`config.mk`:
```
export PLATFORM = asap7
export DESIGN_NAME = l2dr_req_arb
export DESIGN_NICKNAME = d
export VERILOG_FILES = /design/src/rtl/l2dr_req_arb.sv
export SDC_FILE = /design/constraint.sdc
export NUM_CORES = 1
export LEC_CHECK = 0
export BUFFER_PORTS_ARGS = -buffer_cell BUFx2_ASAP7_75t_R
export CAP_MARGIN = 40
export CELL_PAD_IN_SITES_DETAIL_PLACEMENT = 1
export CELL_PAD_IN_SITES_GLOBAL_PLACEMENT = 2
export CORE_ASPECT_RATIO = 0.9
export CORE_MARGIN = 1
export CORE_UTILIZATION = 37
export CORNER = BC
export DETAILED_ROUTE_END_ITERATION = 12
export PLACE_DENSITY = 0.93
export SYNTH_ARGS = -nofsm -noshare
export SYNTH_HDL_FRONTEND = slang
export SYNTH_SLANG_ARGS = --single-unit
```
`constraint.sdc`:
```
# times in ps, capacitances in fF
create_clock -name clk -period 430 [get_ports clk]
set_input_delay 43 -clock clk [delete_from_list [all_inputs] [get_ports clk]]
set_output_delay 43 -clock clk [all_outputs]
set_load 3 [all_outputs]
```
`src/rtl/l2dr_req_arb.sv`:
```
// L2/L2TLB request arbiter into a 2-entry directory request FIFO, plus the
// reverse snack router that splits directory snacks by nid[0] (bit 0 of the payload).
module l2dr_req_arb #(
    parameter int TLB_MAX_OUT = 2,
    parameter int OUT_DEPTH   = 2
) (
    input  logic        clk,
    input  logic        reset,
    input  logic        l2_req_valid,
    output logic        l2_req_retry,
    input  logic [31:0] l2_req,
    input  logic        tlb_req_valid,
    output logic        tlb_req_retry,
    input  logic [31:0] tlb_req,
    output logic        l2todr_req_valid,
    input  logic        l2todr_req_retry,
    output logic [31:0] l2todr_req,
    input  logic        drtol2_snack_valid,
    output logic        drtol2_snack_retry,
    input  logic [31:0] drtol2_snack,
    output logic        l2_snack_valid,
    input  logic        l2_snack_retry,
    output logic [31:0] l2_snack,
    output logic        tlb_snack_valid,
    input  logic        tlb_snack_retry,
    output logic [31:0] tlb_snack
);

    localparam logic [2:0] MAX_OUT = 3'(TLB_MAX_OUT);
    localparam logic [1:0] DEPTH   = 2'(OUT_DEPTH);

    logic [31:0] ent0_q, ent0_d, ent1_q, ent1_d;
    logic [1:0]  cnt_q, cnt_d;
    logic        prefer_tlb_q, prefer_tlb_d;
    logic [2:0]  tlb_out_q, tlb_out_d;
    logic        l2s_v_q, l2s_v_d, tlbs_v_q, tlbs_v_d;
    logic [31:0] l2s_q, l2s_d, tlbs_q, tlbs_d;

    logic        pop, full, l2_elig, tlb_elig, gnt_l2, gnt_tlb, push;
    logic [31:0] push_data;
    logic [1:0]  wr_idx;
    logic        tlb_dec, snk_tgt, snk_acc, l2s_drain, tlbs_drain;

    always_comb begin
        pop       = (cnt_q != 2'd0) && !l2todr_req_retry;
        // A full FIFO still has room when its head leaves this cycle.
        full      = (cnt_q == DEPTH) && !pop;
        l2_elig   = l2_req_valid && !full && !reset;
        tlb_elig  = tlb_req_valid && !full && (tlb_out_q < MAX_OUT) && !reset;
        gnt_tlb   = tlb_elig && (!l2_elig || prefer_tlb_q);
        gnt_l2    = l2_elig && !gnt_tlb;
        push      = gnt_l2 || gnt_tlb;
        push_data = gnt_tlb ? tlb_req : l2_req;
        push_data[0] = gnt_tlb;

        prefer_tlb_d = prefer_tlb_q;
        if (gnt_l2)  prefer_tlb_d = 1'b1;
        if (gnt_tlb) prefer_tlb_d = 1'b0;

        ent0_d = ent0_q;
        ent1_d = ent1_q;
        if (pop) ent0_d = ent1_q;
        wr_idx = cnt_q - 2'(pop);
        if (push) begin
            if (wr_idx == 2'd0) ent0_d = push_data;
            else                ent1_d = push_data;
        end
        cnt_d = cnt_q - 2'(pop) + 2'(push);

        tlb_dec   = tlb_snack_valid && !tlb_snack_retry;
        tlb_out_d = tlb_out_q;
        if (gnt_tlb && !tlb_dec)
            tlb_out_d = tlb_out_q + 3'd1;
        else if (tlb_dec && !gnt_tlb && tlb_out_q != 3'd0)
            tlb_out_d = tlb_out_q - 3'd1;

        // Each destination blocks only snacks aimed at itself.
        snk_tgt    = drtol2_snack[0];
        l2s_drain  = l2s_v_q && !l2_snack_retry;
        tlbs_drain = tlbs_v_q && !tlb_snack_retry;
        drtol2_snack_retry = reset ||
            (snk_tgt ? (tlbs_v_q && !tlbs_drain) : (l2s_v_q && !l2s_drain));
        snk_acc = drtol2_snack_valid && !drtol2_snack_retry;

        l2s_v_d  = (l2s_v_q && !l2s_drain) || (snk_acc && !snk_tgt);
        l2s_d    = (snk_acc && !snk_tgt) ? drtol2_snack : l2s_q;
        tlbs_v_d = (tlbs_v_q && !tlbs_drain) || (snk_acc && snk_tgt);
        tlbs_d   = (snk_acc && snk_tgt) ? drtol2_snack : tlbs_q;
    end

    always_ff @(posedge clk or posedge reset) begin
        if (reset) begin
            ent0_q       <= '0;
            ent1_q       <= '0;
            cnt_q        <= '0;
            prefer_tlb_q <= 1'b0;
            tlb_out_q    <= '0;
            l2s_v_q      <= 1'b0;
            l2s_q        <= '0;
            tlbs_v_q     <= 1'b0;
            tlbs_q       <= '0;
        end else begin
            ent0_q       <= ent0_d;
            ent1_q       <= ent1_d;
            cnt_q        <= cnt_d;
            prefer_tlb_q <= prefer_tlb_d;
            tlb_out_q    <= tlb_out_d;
            l2s_v_q      <= l2s_v_d;
            l2s_q        <= l2s_d;
            tlbs_v_q     <= tlbs_v_d;
            tlbs_q       <= tlbs_d;
        end
    end

    assign l2_req_retry     = !gnt_l2;
    assign tlb_req_retry    = !gnt_tlb;
    assign l2todr_req_valid = (cnt_q != 2'd0);
    assign l2todr_req       = ent0_q;
    assign l2_snack_valid   = l2s_v_q;
    assign l2_snack         = l2s_q;
    assign tlb_snack_valid  = tlbs_v_q;
    assign tlb_snack        = tlbs_q;

endmodule

```
==> flow_summary_export.csv, run 1 <==
group,metric,value,unit
critical_path,worst-r2r-setup-slack,103,ps
timing,skew,4.34,ps
place,place_hpwl,2030,um
cells_and_area,final_nets,1216,
power_and_ir_drop,p_leak,62.8,nW
global_route,grt_pass1_wl,4710,um
critical_path,rr_startpoint,"cnt_q[0]",
cells_and_area,area_delta_synth_final,27.2,%
floorplanning,boundaryPins,206,
detailed_routing,drt_pass1_iterations,4,
clocking,cts_buffers,17,
floorplanning,die_area,380,um^2
clocking,clkSlewWorstSetupHoldPaths,15,ps
floorplanning,start_util,37.4,%
critical_path,crit_fanout,40,
clocking,cts_resized,0,
timing,relSlewSlack,47.5,%
global_route,grt_pass1_vias,8848,
critical_path,cp-start-kind,"flop",
yosys,synthTopCellsByArea,"DFFASRHQNx1 (45%), OA21x2 (8.6%), OR5x1 (6.4%)",
critical_path,worst_ep_required_time,478,ps
power_and_ir_drop,irDropWorstVdd,4420,uV
yosys,synth_comb_area_leader,"compound AO/OA/AOI/OAI gates",
detailed_routing,drc,0,
floorplanning,die-height,18.6,um
place,io_buffers,203,
yosys,synth.top_cells.by_count,"DFFASRHQNx1 (136), INVx1 (135), OA21x2 (96)",
timing,tns,0,ps
global_route,grtUsageTotal,9.81,%
timing,grt_setup_unrepaired,"no",
timing,fmax,3060,MHz
detailed_routing,post_drt_wl_per_cell,2.47,um
cells_and_area,layout-drive-gt1-share,43.3,%
yosys,synthArstFlopShare,100,%
power_and_ir_drop,total_power,0.00236,W
global_route,grt_start_max_net_pins,91,
detailed_routing,wl_m3,1480,um
critical_path,reg2reg_depth,5,
detailed_routing,wl_m2,1080,um
yosys,yosysWarningCount,1,
critical_path,worstSetupEndpointType,"flop",
hold_path,hold_end,"ent1_q[12]",
floorplanning,die_x,20.4,um
detailed_routing,vias_per_cell,7.35,
detailed_routing,dr_wl_m4,415,um
yosys,synth_cell_types,33,
power_and_ir_drop,cellPowerDensity,16300,mW/mm^2
flow_run,drv_cap,0,
yosys,avgSynthCellArea,0.150,um^2
clocking,cts_max_level,4,
detailed_routing,ant_nets,0,
floorplanning,rows,61,
yosys,yosys.area_share.simple,14.7,%
clocking,cts_tree,"done",
detailed_routing,dr_total_vias,9162,
global_route,grt_overflow,0,
yosys,netlist_instances,757,
yosys,synthAdderAreaFrac,0,%
hold_path,min-delay-start,"l2_req[12]",
timing,setup_viol,0,
yosys,ys.flop_type,"DFFASRHQNx1",
detailed_routing,routed_wl,3090,um
clocking,clock-sinks,136,
yosys,synth_xor_xnor_area_share,0.142,%
yosys,synth_largest_area_cell,"DFFASRHQNx1",
clocking,root_buffer,"BUFx4",
timing,slew_viol_final,0,
critical_path,arrival,374,ps
critical_path,r2r-end,"l2todr_req[5]",
yosys,synth.top_cell.area_share,45.5,%
hold_path,hold_class,"primary input to flop",
yosys,synth-compound-area-share,28.8,%
yosys,synth_area,113,um^2
timing,period_share,75.9,%
timing,worst_pin_slew,168,ps
cells_and_area,antenna_cells,0,
run_status,status,"completed",
detailed_routing,drt_iter0_drc,240,
yosys,ys_ff_latch,136,
timing,min_period,327,ps
hold_path,hold_depth,3,
floorplanning,core-area,303,um^2
place,gp_congestion,0.549,
clocking,clockBufferDepth,2,
timing,finalHoldViolCount,0,
detailed_routing,highest_layer,"M5",
clocking,clock_latency,65,ps
yosys,yosysMostFrequentCell,"DFFASRHQNx1",
critical_path,path_class,"flop to flop",
yosys,yosysSeqAreaShare,45.5,%
## worst max-delay path: stages (launching register included)
cell	delay [ps]
DFFASRHQNx1	64
INVx2	19
OA31x2	68
AND3x1	100
AO221x1	38
BUFx2	14
## flip-flops by register name (all words and copies together), names as in the netlist
register / cells
ent1_q: 32
prefer_tlb_q: 1
l2_snack: 32
tlb_snack_valid: 1
l2_snack_valid: 1
cnt_q: 2
tlb_out_q: 3
tlb_snack: 32
l2todr_req: 32
## how the worst max path moves through the flow
stage                        start             end  cells past startpoint
after floorplan              reset      ent1_q[10]                      6
after global placement    cnt_q[0]   l2todr_req[2]                      4
after detailed placement  cnt_q[0]   l2todr_req[5]                      4
after CTS                 cnt_q[0]   l2todr_req[5]                      5
after global routing      cnt_q[0]  l2todr_req[30]                      5
final                     cnt_q[0]   l2todr_req[5]                      5
## cells in the final DEF, fill, tap and decap left out, drive strengths merged, types with 3 or more instances in the layout
cell and count:
BUF 296, INV 145, DFFASRHQN 136, TIEHI 136, OA21 96, OR5 62
AO21 39, AND2 35, AND3 35, OA31 33, AOI221 32, AO221 30
NAND2 16, CKINVDC 7, AND4 5, OR2 4, NOR2 3
## logic make-up after synthesis
| group | count (synthesis) |
|---|---|
| DFF | 136 |
| other | 1 |
| buffers and inverters | 215 |
| AOI/OAI and AO/OA | 239 |
| and+or+nand+nor | 165 |
| xor gates and xnor gates | 1 |
## layout make-up
type,instances,area [um^2]
multi-input combinational,405,49.4
inverter,138,6.09
timing repair buffer,278,21.1
clock inverter,14,2.97
clock buffer,18,3.60
sequential,136,51.6
fill,1991,159
tap,122,3.56
tie,136,5.95
## through the flow
step	utilization (%)	std cells	hold slack [ps]	cell area, um^2	setup WS [ps]
floorplan	-	892	38.8	119	92.9
global route	47.5	1247	0.489	144	95.2
CTS	47.5	1247	1.89	144	108
global placement	43.7	1151	40.9	132	124
detailed placement	43.9	1155	41.6	133	120
finish	47.5	1247	4.03	144	103
## power breakdown
group,switching (W),total (W),internal (W)
logic,0.000521,0.00104,0.000520
clock network,0.000242,0.000505,0.000263
registers,0.000109,0.000810,0.000702
## what timing repair did
action,in CTS,in global routing
hold endpoints to repair,30,0
setup buffers,0,0
hold buffers,60,0
## routing by layer
layer / GRT usage [%] / vias to the layer above
M3: 19.8 / 657
M1: - / 3283
M6: 0 / 0
M7: 0 / -
M4: 4.70 / 115
M5: 2.75 / 0
M2: 21.0 / 5107
(Power assumes the default switching activity.)
==> run 2, diff against run 1 <==
--- a/config.mk
+++ b/config.mk
@@ -11,10 +11,10 @@
 export CELL_PAD_IN_SITES_GLOBAL_PLACEMENT = 2
 export CORE_ASPECT_RATIO = 0.9
 export CORE_MARGIN = 1
-export CORE_UTILIZATION = 37
+export CORE_UTILIZATION = 33
 export CORNER = BC
 export DETAILED_ROUTE_END_ITERATION = 12
-export PLACE_DENSITY = 0.93
+export PLACE_DENSITY = 0.88
 export SYNTH_ARGS = -nofsm -noshare
 export SYNTH_HDL_FRONTEND = slang
 export SYNTH_SLANG_ARGS = --single-unit
==> constraint.sdc (replaced) <==
# times in ps, capacitances in fF
create_clock -name clk -period 260 [get_ports clk]
set_input_delay 26 -clock clk [delete_from_list [all_inputs] [get_ports clk]]
set_output_delay 26 -clock clk [all_outputs]
set_load 3 [all_outputs]
==> run 2 against run 1 <==
  * Sequential power increased by 65%
  * Non-clock buffer count is 142 higher
  * Critical path type unchanged
  * Hold slack got worse by 0.71 ps
  * Critical path depth rose by 1
  * Clock skew up 1.9 ps
==> flow_summary_export.csv, run 2 (synthesis gave the netlist of run 1 again) <==
group,metric,value,unit
power_and_ir_drop,pwr-share-seq,33.5,%
timing,period_share,97.2,%
place,io_buffers,203,
power_and_ir_drop,p_leak,69.1,nW
global_route,grt_pass1_wl,5160,um
detailed_routing,post_drt_wl_per_cell,2.47,um
clocking,root_buffer,"BUFx4",
floorplanning,die-height,19.6,um
global_route,grt_use_m4,4.32,%
hold_path,min-delay-start,"tlb_snack_retry",
timing,slew_viol_final,0,
timing,skew,6.28,ps
global_route,grt_start_max_net_pins,93,
floorplanning,start_util,33.6,%
power_and_ir_drop,switchingPower,0.00139,W
global_route,grtUsageTotal,9.76,%
cells_and_area,layout-drive-gt1-share,49.5,%
global_route,m3_usage,19.7,%
cells_and_area,layout_commonest_cell,"BUFx2",
power_and_ir_drop,internal_power,0.00261,W
critical_path,worst_ep_required_time,308,ps
cells_and_area,area_delta_synth_final,35.2,%
cells_and_area,antenna_cells,0,
floorplanning,boundaryPins,206,
flow_run,drv_cap,0,
power_and_ir_drop,total_power,0.00400,W
detailed_routing,drt_iter0_drc,320,
clocking,clkSlewWorstSetupHoldPaths,11,ps
detailed_routing,wl_m2,1190,um
global_route,grt_overflow,0,
detailed_routing,drc,0,
place,gp_congestion,0.554,
critical_path,crit_fanout,23,
critical_path,cp-start-kind,"flop",
cells_and_area,final_nets,1358,
clocking,cts_buffers,17,
detailed_routing,dr_total_vias,9897,
run_status,status,"completed",
critical_path,critPathLaunch,"tlb_out_q[1]",
floorplanning,rows,64,
critical_path,rr_startpoint,"tlb_out_q[1]",
place,place_area,134,um^2
detailed_routing,vias_per_cell,7.11,
floorplanning,die_area,422,um^2
clocking,clock-sinks,136,
timing,setup_viol,0,
timing,tns,0,ps
cells_and_area,finalCoreUtilization,45.5,%
clocking,clockBufferDepth,2,
timing,grt_setup_unrepaired,"no",
critical_path,path_class,"flop to flop",
global_route,grt_pass1_vias,9410,
clocking,cts_tree,"done",
detailed_routing,routed_wl,3430,um
cells_and_area,final_area,153,um^2
global_route,busiest_layer,"M2",
timing,fmax,3960,MHz
clocking,clock_latency,65,ps
timing,relSlewSlack,34.1,%
timing,min_period,253,ps
place,place_hpwl,2150,um
power_and_ir_drop,irDropWorstVdd,6720,uV
cells_and_area,mostFrequentLayoutCells,"BUFx2 (391), DFFASRHQNx1 (136), TIEHIx1 (136)",
timing,hold-worst-slack,3.33,ps
global_route,gr-usage-m2,21.3,%
hold_path,hold_class,"primary input to flop",
critical_path,cp.buffers_inverters,2,
power_and_ir_drop,cellPowerDensity,26100,mW/mm^2
critical_path,worstSetupEndpointType,"flop",
detailed_routing,ant_nets,0,
floorplanning,die_x,21.5,um
detailed_routing,wl_m3,1680,um
critical_path,arrival,301,ps
floorplanning,core-area,337,um^2
critical_path,crit_chain,"AND3x4 > OA21x2 > NAND2x1 > BUFx3 > OA31x2 > BUFx2",
timing,finalHoldViolCount,0,
timing,worst_pin_slew,211,ps
power_and_ir_drop,clkPwrFrac,21.0,%
clocking,cts_max_level,4,
critical_path,slowest_delay,54,ps
critical_path,critPathTopFamily,"compound AO/OA/AOI/OAI gates",
power_and_ir_drop,p_sw_share,34.7,%
power_and_ir_drop,combPwrFrac,45.5,%
detailed_routing,drt_pass1_iterations,4,
critical_path,slowest_stage,"DFFASRHQNx1",
detailed_routing,dr_wl_m4,456,um
==> run 2: final cells by class <==
type | count | area (um^2)
tap | 128 | 3.73
timing repair buffer | 420 | 31.4
tie | 136 | 5.95
clock buffer | 28 | 5.04
sequential | 136 | 51.6
inverter | 138 | 6.11
multi-input combinational | 405 | 49.4
clock inverter | 1 | 0.0729
fill | 2180 | 184
==> run 2: tightest hold or removal path: cells and delay by family <==
kind                   cells  cell delay [ps]
buffers and inverters      2               26
AO/OA/AOI/OAI              1               13
AND/OR/NAND/NOR            1               12
==> run 2: power by group through the flow <==
stage                     Clock (W)  Sequential, W  Combinational [W]
after global placement            0        0.00135            0.00159
after CTS                  0.000841        0.00134            0.00178
after detailed placement          0        0.00135            0.00161
after global routing       0.000870        0.00136            0.00190
after floorplan                   0        0.00132            0.00128
final                      0.000838        0.00134            0.00182
==> run 2: per-layer routing <==
layer,vias up,share of wire (%)
M1,3564,-
M2,5462,35
M3,746,49
M4,123,13
M5,2,3.1
M6,0,0
M7,-,0
==> run 2: timing repair <==
| item | in CTS | in global routing |
|---|---|---|
| gates resized for setup | 0 | 2 |
| setup buffers | 0 | 4 |
| endpoints found under the setup margin | 0 | 8 |
| endpoints found under the hold margin | 136 | 12 |
| hold buffers | 170 | 15 |
==> run 2: worst paths after layout <==
kind | endpoint | slack (ps) | cells past startpoint
max | ent1_q[24] | 7 | 6
min | tlb_out_q[2] | 3 | 4
max reg2reg | ent1_q[24] | 7 | 6
min reg2reg | l2_snack[0] | 42 | 1
max in group asynchronous | l2todr_req[16] | 164 | 5
min in group asynchronous | prefer_tlb_q | 15 | 5
==> run 2: per-stage QoR <==
step           std cells  setup WS [ps]
2_1_floorplan        892           21.9
3_3_place_gp        1174           29.6
3_5_place_dp        1174           28.5
4_1_cts             1373           8.95
5_1_grt             1392          0.283
6_report            1392           7.16
==> run 3, diff against run 2 <==
--- a/config.mk
+++ b/config.mk
@@ -8,13 +8,13 @@
 export BUFFER_PORTS_ARGS = -buffer_cell BUFx2_ASAP7_75t_R
 export CAP_MARGIN = 40
 export CELL_PAD_IN_SITES_DETAIL_PLACEMENT = 1
-export CELL_PAD_IN_SITES_GLOBAL_PLACEMENT = 2
+export CELL_PAD_IN_SITES_GLOBAL_PLACEMENT = 1
 export CORE_ASPECT_RATIO = 0.9
 export CORE_MARGIN = 1
-export CORE_UTILIZATION = 33
+export CORE_UTILIZATION = 40
 export CORNER = BC
 export DETAILED_ROUTE_END_ITERATION = 12
-export PLACE_DENSITY = 0.88
+export PLACE_DENSITY = 0.89
 export SYNTH_ARGS = -nofsm -noshare
 export SYNTH_HDL_FRONTEND = slang
 export SYNTH_SLANG_ARGS = --single-unit
==> run 3 against run 2 <==
  * Critical path type unchanged
  * Worst setup slack improved by 0.40 ps
  * Global-route usage increased by 2.4 points
  * Sequential cell count unchanged
  * Via count increased by 3.3%
  * Largest power group unchanged
==> flow_summary_export.csv, run 3 (synthesis gave the netlist of run 1 again) <==
group,metric,value,unit
floorplanning,die-height,18.0,um
clocking,cts_max_level,4,
timing,slew_viol_final,0,
critical_path,worst_ep_required_time,307,ps
cells_and_area,mostFrequentLayoutCells,"BUFx2 (377), DFFASRHQNx1 (136), TIEHIx1 (136)",
timing,skew,3.25,ps
floorplanning,core-area,277,um^2
detailed_routing,drt_pass1_iterations,4,
detailed_routing,drc,0,
cells_and_area,fillerInstances,1949,
floorplanning,boundaryPins,206,
timing,relSlewSlack,54.6,%
detailed_routing,dr_total_vias,10228,
timing,grt_setup_unrepaired,"yes",
cells_and_area,finalCoreUtilization,55.4,%
detailed_routing,drt_iter0_drc,331,
place,io_buffers,203,
global_route,grt_pass1_vias,9588,
detailed_routing,dr_wl_m4,491,um
cells_and_area,antenna_cells,0,
critical_path,path_class,"flop to flop",
global_route,grt_overflow,0,
detailed_routing,wl_m2,1150,um
cells_and_area,layout_commonest_cell,"BUFx2",
critical_path,reg2reg_depth,6,
timing,period_share,97.1,%
power_and_ir_drop,irDropWorstVdd,7830,uV
clocking,clockBufferDepth,2,
power_and_ir_drop,p_leak,69.1,nW
clocking,cts_buffers,17,
timing,setup_viol,0,
critical_path,critPathLaunch,"tlb_out_q[1]",
detailed_routing,wl_m3,1860,um
floorplanning,die_area,355,um^2
detailed_routing,routed_wl,3620,um
flow_run,drv_cap,0,
place,place_ws,20.4,ps
place,place_hpwl,2130,um
floorplanning,die_x,19.7,um
timing,min_period,252,ps
cells_and_area,area_delta_synth_final,35.6,%
critical_path,worstSetupEndpoint,"l2todr_req[31]",
detailed_routing,ant_nets,0,
timing,worst_pin_slew,145,ps
timing,fmax,3960,MHz
timing,finalHoldViolCount,0,
critical_path,worstSetupEndpointType,"flop",
global_route,grtUsageTotal,12.1,%
floorplanning,start_util,40.9,%
global_route,grt_pass1_wl,5390,um
power_and_ir_drop,cellPowerDensity,26300,mW/mm^2
cells_and_area,final_nets,1340,
cells_and_area,layout-drive-gt1-share,49.0,%
floorplanning,rows,58,
critical_path,cp-start-kind,"flop",
timing,fin_ws,7.56,ps
critical_path,r2r-end,"l2todr_req[31]",
place,gp_congestion,0.548,
clocking,clock_latency,62,ps
clocking,clkSlewWorstSetupHoldPaths,14,ps
hold_path,hold_class,"primary input to flop",
critical_path,crit_fanout,51,
critical_path,rr_startpoint,"tlb_out_q[1]",
detailed_routing,post_drt_wl_per_cell,2.65,um
critical_path,worst-r2r-setup-slack,8,ps
power_and_ir_drop,total_power,0.00405,W
critical_path,arrival,299,ps
run_status,status,"completed",
clocking,root_buffer,"BUFx4",
clocking,cts_tree,"done",
clocking,clock-sinks,136,
detailed_routing,vias_per_cell,7.49,
global_route,grt_start_max_net_pins,94,
[run 3: cell count changes in the layout (fill, tap and decap cells not counted), sizes merged]
cell	previous run	this run
INV	139	144
CKINVDC	0	7
BUF	448	421
[run 3: critical path, stage by stage, from the launching register on]
cell and delay [ps]:
DFFASRHQNx1 56, AND3x4 30, OA21x2 42, BUFx24 35, AO22x1 25, OA31x2 21, BUFx2 13
[run 3: power by group]
group,internal [W],leakage [nW],switching (W)
sequential,0.00116,16.4,0.000180
combinational,0.000911,47.8,0.000935
clock,0.000460,4.87,0.000400
total,0.00253,69.1,0.00151
[run 3: cell type report]
class | count | area, um^2 | share of cell area [%]
sequential | 136 | 51.6 | 33.6
multi-input combinational | 405 | 49.4 | 32.2
timing repair buffer | 402 | 30.5 | 19.8
inverter | 138 | 6.11 | 3.98
tie | 136 | 5.95 | 3.87
clock buffer | 19 | 3.83 | 2.50
tap | 116 | 3.38 | 2.20
clock inverter | 13 | 2.96 | 1.93
[run 3: through the flow]
stage,cells,area [um^2],hold slack (ps),TNS [ps]
floorplan,892,119,31.2,0
global placement,1157,134,40.9,0
detailed placement,1157,134,41.4,0
CTS,1354,153,0.0206,0
global route,1365,154,-0.0578,-0.826
finish,1365,154,2.51,0
[run 3: worst min path at each step]
stage                      startpoint  depth (start not counted)  slack, ps              to
final                      tlb_req[2]                          4          3       ent1_q[2]
after global routing      tlb_req[21]                          4      -0.06      ent1_q[21]
after CTS                 tlb_req[17]                          4       0.02      ent1_q[17]
after detailed placement  l2_snack[0]                          1         41     l2_snack[0]
after global placement    l2_snack[0]                          1         41     l2_snack[0]
after floorplan           tlb_req[10]                          1         31  l2todr_req[10]
[run 3: layer usage]
metal	share of wire, %	track usage [%]	up-vias
M7	0	0	-
M6	0	0	0
M5	3.3	3.02	0
M4	14	4.47	126
M3	51	26.4	903
M2	32	25.3	5668
M1	-	-	3531
[run 3: what timing repair did]
item | in CTS | in global routing
hold buffers | 163 | 11
setup buffers | 2 | 0
gates resized for setup | 1 | 1
setup endpoints to repair | 2 | 1
endpoints found under the hold margin | 138 | 10
pin swaps | 1 | 0
